===== src/rtl/pulse_train_pkg.sv =====
// Shared definitions for the pulse train generator.
//   - State encoding constants and the FSM state enum.
//   - MIN_DUR: smallest phase length in cycles; a requested duration of 0 is raised to this.
package pulse_train_pkg;

  localparam logic [1:0] ST_IDLE = 2'd0;
  localparam logic [1:0] ST_HIGH = 2'd1;
  localparam logic [1:0] ST_LOW  = 2'd2;
  localparam logic [1:0] ST_DONE = 2'd3;

  localparam int unsigned MIN_DUR = 1;

  typedef enum logic [1:0] {
    StIdle = ST_IDLE,
    StHigh = ST_HIGH,
    StLow  = ST_LOW,
    StDone = ST_DONE
  } state_e;

endpackage


===== src/rtl/phase_timer.sv =====
// Phase down-counter shared by the high and low phases of the pulse train.
// Ports:
//   clk      - rising-edge clock
//   reset    - synchronous active-high reset, clears the count
//   load     - load load_val into the counter this edge (takes priority over counting)
//   load_val - phase length minus one
//   expire   - high while the count is zero, i.e. in the last cycle of the phase
module phase_timer #(
  parameter int unsigned DUR_W = 8
) (
  input  logic             clk,
  input  logic             reset,
  input  logic             load,
  input  logic [DUR_W-1:0] load_val,
  output logic             expire
);

  logic [DUR_W-1:0] cnt_q, cnt_d;

  always_comb begin
    cnt_d = cnt_q;
    if (load) begin
      cnt_d = load_val;
    end else if (cnt_q != '0) begin
      cnt_d = cnt_q - DUR_W'(1);
    end
  end

  always_ff @(posedge clk) begin
    if (reset) begin
      cnt_q <= '0;
    end else begin
      cnt_q <= cnt_d;
    end
  end

  assign expire = (cnt_q == '0);

endmodule


===== src/rtl/pulse_train_gen.sv =====
// Burst pulse generator: on an accepted start, emits num_pulses clean rising edges on signal,
// with programmable high and low widths (0 treated as 1). No trailing low phase: done is raised
// in the cycle signal first falls after the last pulse.
// Ports:
//   clk, reset  - rising-edge clock, synchronous active-high reset
//   start       - burst request, accepted only when not busy (IDLE or DONE)
//   num_pulses  - edge count, latched on accepted start
//   high_cycles - high-phase length, latched on accepted start
//   low_cycles  - low-phase length, latched on accepted start
//   signal      - registered pulse train
//   busy        - burst in progress
//   done        - one-cycle end-of-burst pulse
//   edges_sent  - rising edges emitted in the current/last burst
module pulse_train_gen
  import pulse_train_pkg::*;
#(
  parameter int unsigned CNT_W = 4,
  parameter int unsigned DUR_W = 8
) (
  input  logic             clk,
  input  logic             reset,
  input  logic             start,
  input  logic [CNT_W-1:0] num_pulses,
  input  logic [DUR_W-1:0] high_cycles,
  input  logic [DUR_W-1:0] low_cycles,
  output logic             signal,
  output logic             busy,
  output logic             done,
  output logic [CNT_W-1:0] edges_sent
);

  state_e           state_q, state_d;
  logic [CNT_W-1:0] n_q, n_d;
  logic [DUR_W-1:0] h_q, h_d;
  logic [DUR_W-1:0] l_q, l_d;
  logic [CNT_W-1:0] edges_q, edges_d;
  logic             signal_q, signal_d;

  logic             tmr_load;
  logic [DUR_W-1:0] tmr_load_val;
  logic             tmr_expire;
  logic [DUR_W-1:0] high_clamp, low_clamp;

  assign high_clamp = (high_cycles == '0) ? DUR_W'(MIN_DUR) : high_cycles;
  assign low_clamp  = (low_cycles == '0) ? DUR_W'(MIN_DUR) : low_cycles;

  phase_timer #(
    .DUR_W(DUR_W)
  ) u_phase_timer (
    .clk     (clk),
    .reset   (reset),
    .load    (tmr_load),
    .load_val(tmr_load_val),
    .expire  (tmr_expire)
  );

  always_comb begin
    state_d      = state_q;
    n_d          = n_q;
    h_d          = h_q;
    l_d          = l_q;
    edges_d      = edges_q;
    tmr_load     = 1'b0;
    tmr_load_val = '0;

    unique case (state_q)
      StIdle, StDone: begin
        if (start) begin
          n_d     = num_pulses;
          h_d     = high_clamp;
          l_d     = low_clamp;
          edges_d = '0;
          if (num_pulses != '0) begin
            // First edge is emitted on the accepting edge itself.
            state_d      = StHigh;
            edges_d      = CNT_W'(1);
            tmr_load     = 1'b1;
            tmr_load_val = high_clamp - DUR_W'(1);
          end else begin
            state_d = StDone;
          end
        end else if (state_q == StDone) begin
          state_d = StIdle;
        end
      end
      StHigh: begin
        if (tmr_expire) begin
          if (edges_q == n_q) begin
            state_d = StDone;
          end else begin
            state_d      = StLow;
            tmr_load     = 1'b1;
            tmr_load_val = l_q - DUR_W'(1);
          end
        end
      end
      StLow: begin
        if (tmr_expire) begin
          state_d      = StHigh;
          edges_d      = edges_q + CNT_W'(1);
          tmr_load     = 1'b1;
          tmr_load_val = h_q - DUR_W'(1);
        end
      end
      default: state_d = StIdle;
    endcase

    signal_d = (state_d == StHigh);
  end

  always_ff @(posedge clk) begin
    if (reset) begin
      state_q  <= StIdle;
      n_q      <= '0;
      h_q      <= DUR_W'(MIN_DUR);
      l_q      <= DUR_W'(MIN_DUR);
      edges_q  <= '0;
      signal_q <= 1'b0;
    end else begin
      state_q  <= state_d;
      n_q      <= n_d;
      h_q      <= h_d;
      l_q      <= l_d;
      edges_q  <= edges_d;
      signal_q <= signal_d;
    end
  end

  assign signal     = signal_q;
  assign busy       = (state_q == StHigh) || (state_q == StLow);
  assign done       = (state_q == StDone);
  assign edges_sent = edges_q;

endmodule


===== config.mk =====
export PLATFORM = asap7
export DESIGN_NAME = pulse_train_gen
export DESIGN_NICKNAME = d
export VERILOG_FILES = /design/src/rtl/pulse_train_pkg.sv /design/src/rtl/phase_timer.sv /design/src/rtl/pulse_train_gen.sv
export SDC_FILE = /design/constraint.sdc
export NUM_CORES = 1
export LEC_CHECK = 0
export BUFFER_PORTS_ARGS = -buffer_cell BUFx2_ASAP7_75t_R
export CAP_MARGIN = 20
export CORE_ASPECT_RATIO = 0.6
export CORE_UTILIZATION = 24
export CORNER = TC
export DETAILED_ROUTE_END_ITERATION = 10
export SLEW_MARGIN = 20
export SYNTH_ARGS = -nofsm -noshare
export SYNTH_HDL_FRONTEND = slang
export SYNTH_HIERARCHICAL = 1
export SYNTH_MINIMUM_KEEP_SIZE = 0
export SYNTH_SLANG_ARGS = --single-unit

===== constraint.sdc =====
# times in ps, capacitances in fF
create_clock -name clk -period 535 [get_ports clk]
set_input_delay 53.5 -clock clk [delete_from_list [all_inputs] [get_ports clk]]
set_output_delay 53.5 -clock clk [all_outputs]
set_load 1 [all_outputs]

### Word-level counts from Yosys, hierarchy flattened

Index checks and enable logic that the tools add are counted.

| operators by class | value |
|---|---|
| $add $sub $neg | 5 |
| eq/ne operators | 7 |
| muxes and demuxes | 27 |
| reductions and logical operators | 12 |

Operators by type and width:

| kind | count |
|---|---|
| $mux W8 | 9 |
| $sub A8 B1 Y8 const B | 4 |
| $logic_not A8 Y1 | 3 |
| $pmux W8 S3 | 1 |
| $mux W2 | 5 |
| $mux W4 | 2 |
| $pmux W4 S2 | 1 |
| $reduce_bool A8 Y1 | 1 |
| $mux W1 | 7 |
| $pmux W2 S3 | 1 |
| $add A4 B1 Y4 const B | 1 |
| $eq A2 B1 Y1 const B | 2 |
| $eq A2 B2 Y1 const B | 2 |
| $eq A4 B4 Y1 | 1 |
| $ne A2 B2 Y1 const B | 2 |
| $reduce_bool A2 Y1 | 2 |
| $reduce_bool A4 Y1 | 1 |
| $pmux W1 S3 | 1 |
| $reduce_and A3 Y1 | 1 |
| $logic_not A2 Y1 | 1 |
| $reduce_and A2 Y1 | 1 |
| $reduce_or A2 Y1 | 1 |
| $logic_or A1 B1 Y1 | 1 |

| word-level totals | value |
|---|---|
| bits in registers | 35 |
| input bits | 23 |
| output and inout bits | 7 |
| word-level logic and storage cells | 58 |

### Logic depth before layout (Yosys ltp)

Gate-level depths: netlist of the first run.

| depth | value |
|---|---|
| word-level depth | 7 |
| mapped depth | 9 |
| depth with buffers taken out | 8 |

### Hierarchy

The synthesis of the first run kept the hierarchy.

Modules (own cells, without submodules):

| module | instances | cells each | area each (um^2) | sequential area each (um^2) |
|---|---|---|---|---|
| pulse_train_gen | 1 | 192 | 26.098 | 7.873 |
| phase_timer | 1 | 51 | 6.984 | 2.333 |

### Least setup slack after synthesis of the first run

No wires, ideal clock.

| timing | value |
|---|---|
| path kind | flip-flop to flip-flop |
| start | register u_phase_timer.cnt_q[0] |
| end | register u_phase_timer.cnt_q[2] |
| library setup time | 20.5 ps |
| arrival | 315.5 ps |
| data required time | 514.5 ps |
| slack | 199.0 ps |
| stages on the path, launching flop included | 10 |
| path buffers | 2 |
| clock period less this slack | 336.0 ps |
| path through | DFFHQNx1 -> AND4x1 -> BUFx6f -> NAND2x1 -> INVx1 -> AND4x2 -> OR3x1 -> BUFx5 -> AND2x2 -> AO32x1 |

| between the ends | value |
|---|---|
| longest elaborated chain between the ends | 4 |
| elaborated cells on any way between the ends | 12 |
| those cells by class | add/sub: 1; mux: 8; reduce/logical: 3 |

Ends and longest elaborated chain:

| what | RTL line | RTL |
|---|---|---|
| start: declaration | phase_timer.sv:18 | `logic [DUR_W-1:0] cnt_q, cnt_d;` |
| start signal: assignment | phase_timer.sv:33 | `cnt_q <= cnt_d;` |
| $logic_not A8 Y1 * | phase_timer.sv:37 | `assign expire = (cnt_q == '0);` |
| via tmr_expire | pulse_train_gen.sv:41 | `logic tmr_expire;` |
| $mux W1, on equally long branches | pulse_train_gen.sv:98, pulse_train_gen.sv:87 |  |
| $pmux W1 S3 * | pulse_train_gen.sv:66 | `unique case (state_q)` |
| via tmr_load | pulse_train_gen.sv:39 | `logic tmr_load;` |
| $mux W8 / $reduce_bool A2 Y1 (equally long branches) | -- |  |

The timed path passes the listed nets; every way through them passes the cells marked *. The select of a mux whose other input is x is not followed.
A chain may end at the register's enable or synchronous reset.

### Worst setup path after layout of the first run

| timing | value |
|---|---|
| start | register u_phase_timer.cnt_q[0] |
| end | register u_phase_timer.cnt_q[6] |

The elaborated chain is that of the path after synthesis.

==> flow_metrics.env, run 1 <==
export IMPL_outcome="complete, no violations"
export IMPL_crit_chain="AND4x1, NAND2x1, INVx1, AND4x2, OR3x1, INVx1, OA21x2, OA31x2"
export IMPL_post_dp_cell_area_um2=35.9
export IMPL_wl_per_cell_um=2.08
export IMPL_route_detailed_drc=0
export IMPL_cts_made_buffers=5
export IMPL_synth_simple_gate_area_share=0.250
export IMPL_skew_ps=4.25
export IMPL_min_period_ps=402
export IMPL_postCtsResizedCells=0
export IMPL_syn_inst=243
export IMPL_whs_ps=24.0
export IMPL_ys_warn_count=33
export IMPL_grt_max_degree=42
export IMPL_finalPower_uw=406
export IMPL_min_path_type="primary input to flop"
export IMPL_yosysSeqAreaShare=0.309
export IMPL_yosysMostFrequentCell="DFFHQNx1"
export IMPL_crit_path_frequent_cell="INVx1"
export IMPL_start_util=0.246
export IMPL_postCtsHoldBufs=0
export IMPL_synth_xor_area_frac=0.102
export IMPL_gr_usage_m4=0.0234
export IMPL_p_switching_uw=149
export IMPL_cp_start_kind="flop"
export IMPL_period_share=0.752
export IMPL_synth_area_top_cells="DFFHQNx1 31%, OA211x2 7.8%, XNOR2x2 6.3%, NAND2x1 6.1%, OA21x2 4.0%"
export IMPL_cp_arrival_ps=455
export IMPL_root_buffer="BUFx4"
export IMPL_hold_violations=0
export IMPL_n_antenna_cell=0
export IMPL_ys_flop_type="DFFHQNx1"
export IMPL_power_frac_clock=0.181
export IMPL_io_pins=30
export IMPL_gp_congestion=0.578
export IMPL_synth_compound_area_frac=0.277
export IMPL_use_m3=0.0612
export IMPL_placementRows=33
export IMPL_yosys_area_top_type_share=0.309
export IMPL_clk_pin_slew_worst_paths_ps=22
export IMPL_postCtsSetupBuffers=0
export IMPL_synthAdderAreaFrac=0
export IMPL_power_frac_comb=0.461
export IMPL_synth_top_cells_by_count="35 x DFFHQNx1, 23 x NAND2x1, 22 x OA211x2, 18 x INVx1"
export IMPL_clock_sinks=35
export IMPL_synth_comb_area_leader="compound AO/OA/AOI/OAI gates"
export IMPL_nFillCells=567
export IMPL_slew_headroom=0.417
export IMPL_drive_gt1_frac=0.461
export IMPL_ctsLongestPathBuffers=2
export IMPL_use_m2=0.127
export IMPL_pre_cts_ws_ps=139
export IMPL_seqPwrFrac=0.358
export IMPL_worstSkewPairLatency_ps=57
export IMPL_fin_ws_ps=133
export IMPL_vias=2413
export IMPL_max_cap_violations=0
export IMPL_async_flop_share=0
export IMPL_fin_area_um2=37.1
export IMPL_syn_area_per_cell_um2=0.136
export IMPL_peakVddDrop_v=0.00284
export IMPL_p_leak_uw=0.0296
export IMPL_powerDensity_nw_per_um2=10900
export IMPL_grt_pass1_vias=2148
export IMPL_drv_slew=0
export IMPL_tightest_slew_ps=187
export IMPL_cpMaxStageDelayCell="DFFHQNx1"
export IMPL_grt_pass1_wl_mm=1.08
export IMPL_critPathKind="flop to flop"
export IMPL_io_buffers=29
export IMPL_swShare=0.368
export IMPL_drt_iter0_drc=94
export IMPL_p_int_uw=256
export IMPL_setup_violations=0
export IMPL_synth_largest_area_cell="DFFHQNx1"
export IMPL_worstPathRequired_ps=587
export IMPL_first_pass_iters=3
export IMPL_synth_nets=266
export IMPL_yosysUniqueCellTypes=39
export IMPL_slowest_delay_ps=71
export IMPL_grt_usage=0.0446
export IMPL_die_h_um=11.1
export IMPL_dp_hpwl_um=533
export IMPL_layout_nets=291
export IMPL_cts_tree="done"
export IMPL_syn_area_um2=33.1
export IMPL_grt_overflow_total=0
export IMPL_drtAntennaViolNets=0
export IMPL_setup_tns_ps=0
export IMPL_via_per_inst=7.20
export IMPL_rsz0062_at_grt="false"
export IMPL_die_width_um=17.2
export IMPL_coreArea_um2=135
export IMPL_drt_total_wl_um=696
export IMPL_h_tree_depth=2
export IMPL_synth_seq_cells=35
export IMPL_end_kind="flop"
export IMPL_cp_max_fo=13
export IMPL_dieArea_um2=190
export IMPL_top_usage_layer="M2"
export IMPL_area_growth_pct=12.1
export IMPL_fmax_mhz=2490
[path summary, 6_finish.rpt]
check	from	endpoint	slack, ps	depth (start not counted)
worst max-delay path	u_phase_timer/cnt_q[0]$_SDFFE_PP0P_	u_phase_timer/cnt_q[6]$_SDFFE_PP0P_	133	8
worst min-delay path	reset	u_phase_timer/cnt_q[7]$_SDFFE_PP0P_	24	2
worst max register to register	u_phase_timer/cnt_q[0]$_SDFFE_PP0P_	u_phase_timer/cnt_q[6]$_SDFFE_PP0P_	133	8
worst min register to register	u_phase_timer/cnt_q[7]$_SDFFE_PP0P_	u_phase_timer/cnt_q[7]$_SDFFE_PP0P_	78	2
[logic make-up (layout without fill, tap and decap cells)]
logic type,count (synthesis),after routing
buffers and inverters,29,55
AO/OA/AOI/OAI,70,70
XOR/XNOR,21,21
AND/OR/NAND/NOR,88,88
flip-flops,35,35
[layout make-up]
class                           count  area [µm²]  share of cell area
Clock buffer                        8        1.22              0.0330
Inverter                           18       0.787              0.0212
Multi-Input combinational cell    179        20.8               0.562
Sequential cell                    35        10.2               0.275
Tap cell                           66        1.92              0.0519
Timing Repair Buffer               29        2.11              0.0570
[registers in the layout, summed over array words and instances (netlist names)]
name                 cells
signal                   1
state_q                  2
edges_sent               4
n_q                      4
l_q                      8
h_q                      8
u_phase_timer/cnt_q      8
[critical path, delay by kind of cell (launching register included)]
family                 cells  cell delay [ps]
and+or+nand+nor            4              214
AOI/OAI and AO/OA          2               55
DFF                        1               71
buffers and inverters      2               54
[cell usage in the layout (no fill, tap or decap), drive strengths merged]
master,n
AO211,1
OA211,22
AND5,1
XNOR2,14
AO21,5
OR4,7
AND3,11
OAI22,1
AND2,11
NOR2,7
OA31,2
BUF,37
OA21,13
AOI21,8
AO32,3
AO221,4
OR3,10
NAND3,1
NOR3,2
DFFHQN,35
NAND2,24
AO222,4
INV,18
AO31,3
OR2,5
AOI211,4
OR5,1
AND4,8
XOR2,7
[routing by layer]
layer,vias to the layer above,part of all wire,wire length (µm)
M7,-,0,0
M6,0,0,0
M5,0,0.023,16
M4,12,0.11,76
M3,142,0.36,250
M2,1322,0.51,353
M1,937,-,-
[power by group through the flow]
| stage | registers, µW | clock network, µW | logic, µW |
|---|---|---|---|
| finish | 145 | 73.4 | 187 |
| global route | 147 | 76.4 | 196 |
| CTS | 145 | 74.1 | 187 |
| detailed placement | 148 | 0 | 185 |
| global placement | 148 | 0 | 185 |
| floorplan | 141 | 0 | 180 |
[stage by stage]
| step | std cells | util |
|---|---|---|
| floorplan | 243 | - |
| global placement | 327 | 0.266 |
| detailed placement | 327 | 0.266 |
| CTS | 335 | 0.275 |
| global route | 335 | 0.275 |
| finish | 335 | 0.275 |
Power figures use the tool's default switching activity.
==> inputs of run 2 (changes only) <==
==> constraint.sdc (replaced) <==
# times in ps, capacitances in fF
create_clock -name clk -period 405 [get_ports clk]
set_input_delay 40.5 -clock clk [delete_from_list [all_inputs] [get_ports clk]]
set_output_delay 40.5 -clock clk [all_outputs]
set_load 1 [all_outputs]
==> flow_metrics.env, run 2 (synthesis gave the netlist of run 1 again) <==
export IMPL_wl_per_cell_um=2.06
export IMPL_cts_made_buffers=5
export IMPL_postCtsHoldBufs=0
export IMPL_period_share=0.919
export IMPL_dp_hpwl_um=536
export IMPL_first_pass_iters=4
export IMPL_n_antenna_cell=0
export IMPL_path_buf_inv=2
export IMPL_r2r_start="u_phase_timer/cnt_q[4]$_SDFFE_PP0P_"
export IMPL_ctsLongestPathBuffers=2
export IMPL_powerDensity_nw_per_um2=14400
export IMPL_peakVddDrop_v=0.00251
export IMPL_placementRows=33
export IMPL_worstPathRequired_ps=460
export IMPL_area_growth_pct=13.2
export IMPL_path_delay_family="simple AND/OR/NAND/NOR gates"
export IMPL_seqPwrFrac=0.354
export IMPL_drv_slew=0
export IMPL_swShare=0.368
export IMPL_root_buffer="BUFx4"
export IMPL_clk_pin_slew_worst_paths_ps=22
export IMPL_drive_gt1_frac=0.469
export IMPL_grt_overflow_total=0
export IMPL_postCtsSetupBuffers=0
export IMPL_holdCritStartpoint="reset"
export IMPL_p_int_uw=339
export IMPL_gp_congestion=0.558
export IMPL_slew_headroom=0.596
export IMPL_postCtsResizedCells=0
export IMPL_setup_violations=0
export IMPL_grt_max_degree=25
export IMPL_rsz0062_at_grt="false"
export IMPL_min_period_ps=372
export IMPL_max_cap_violations=0
export IMPL_grt_pass1_wl_mm=1.09
export IMPL_cp_arrival_ps=427
export IMPL_crit_path_frequent_cell="INVx1"
export IMPL_grt_pass1_vias=2110
export IMPL_route_detailed_drc=0
export IMPL_setup_tns_ps=0
export IMPL_io_buffers=29
export IMPL_clock_sinks=35
export IMPL_cpMaxStageDelayCell="DFFHQNx1"
export IMPL_layout_nets=295
export IMPL_die_width_um=17.2
export IMPL_seqCellArea_um2=10.2
export IMPL_layout_cells_non_filler=339
export IMPL_slowest_delay_ps=71
export IMPL_power_frac_clock=0.172
export IMPL_tightest_slew_ps=129
export IMPL_dp_cells=331
export IMPL_layout_commonest_cell="DFFHQNx1"
export IMPL_io_pins=30
export IMPL_vias=2418
export IMPL_fin_util=0.278
export IMPL_h_tree_depth=2
export IMPL_cts_tree="done"
export IMPL_largest_registers="h_q x8, l_q x8, u_phase_timer/cnt_q x8"
export IMPL_via_per_inst=7.13
export IMPL_die_h_um=11.1
export IMPL_skew_ps=3.80
export IMPL_dieArea_um2=190
export IMPL_drtAntennaViolNets=0
export IMPL_end_kind="flop"
export IMPL_final_cell_mix="35 x DFFHQNx1, 29 x BUFx2, 23 x NAND2x1"
export IMPL_fmax_mhz=2690
export IMPL_grt_usage=0.0448
export IMPL_coreArea_um2=135
export IMPL_cp_max_fo=13
export IMPL_p_switching_uw=198
export IMPL_worstSkewPairLatency_ps=57
export IMPL_crit_chain="AND4x1, NAND2x1, INVx1, AND4x2, OR3x1, INVx1, OA21x2, OA31x2"
export IMPL_nFillCells=605
export IMPL_drt_iter0_drc=70
export IMPL_drt_total_wl_um=699
export IMPL_p_leak_uw=0.0302
export IMPL_cp_start_kind="flop"
export IMPL_start_util=0.246
export IMPL_power_frac_comb=0.474
export IMPL_outcome="complete, no violations"
export IMPL_crit_path_start="u_phase_timer/cnt_q[4]$_SDFFE_PP0P_"
export IMPL_multi_input_comb_area_um2=20.8
export IMPL_critPathKind="flop to flop"
export IMPL_min_path_type="primary input to flop"
export IMPL_hold_violations=0
run 2: final cells by class:
cell class	instances	share of cell area
timing repair buffer	33	0.0674
inverter	18	0.0210
sequential	35	0.273
clock buffer	8	0.0315
multi-input combinational	179	0.556
tap	66	0.0514
run 2: worst reg2reg max path, stage delays in order (launching register included):
cell and delay (ps):
DFFHQNx1 71, AND4x1 50, NAND2x1 22, INVx1 29, AND4x2 54, OR3x1 64
INVx1 25, OA21x2 29, OA31x2 26
run 2: per-stage QoR:
step	setup WS (ps)	hold WS, ps	cell area, µm²	power, µW
2_1_floorplan	69.0	35.8	33.1	424
3_3_place_gp	47.1	70.1	36.3	446
3_5_place_dp	40.7	69.8	36.3	447
4_1_cts	37.8	7.36	37.4	539
5_1_grt	19.4	8.91	37.4	558
6_report	32.8	10.2	37.4	537
run 2: routing by layer:
layer / vias to the layer above / routed length (µm) / track usage
M7: - / 0 / 0
M5: 0 / 11 / 0.00678
M2: 1318 / 357 / 0.131
M6: 0 / 0 / 0
M1: 944 / - / -
M4: 16 / 78 / 0.0228
M3: 140 / 251 / 0.0607
run 2: path summary, 6_finish.rpt:
check | slack [ps] | end | cells past startpoint
worst min register to register | 79 | u_phase_timer/cnt_q[7]$_SDFFE_PP0P_ | 2
worst min-delay path | 10 | u_phase_timer/cnt_q[7]$_SDFFE_PP0P_ | 2
worst max register to register | 33 | u_phase_timer/cnt_q[6]$_SDFFE_PP0P_ | 8
worst max-delay path | 33 | u_phase_timer/cnt_q[6]$_SDFFE_PP0P_ | 8
run 2: power groups by stage:
stage	sequential [µW]	combinational, µW	clock (µW)
after floorplan	187	238	0
after global placement	194	251	0
after detailed placement	195	252	0
after CTS	190	255	93.9
after global routing	193	268	96.9
final	190	255	92.3
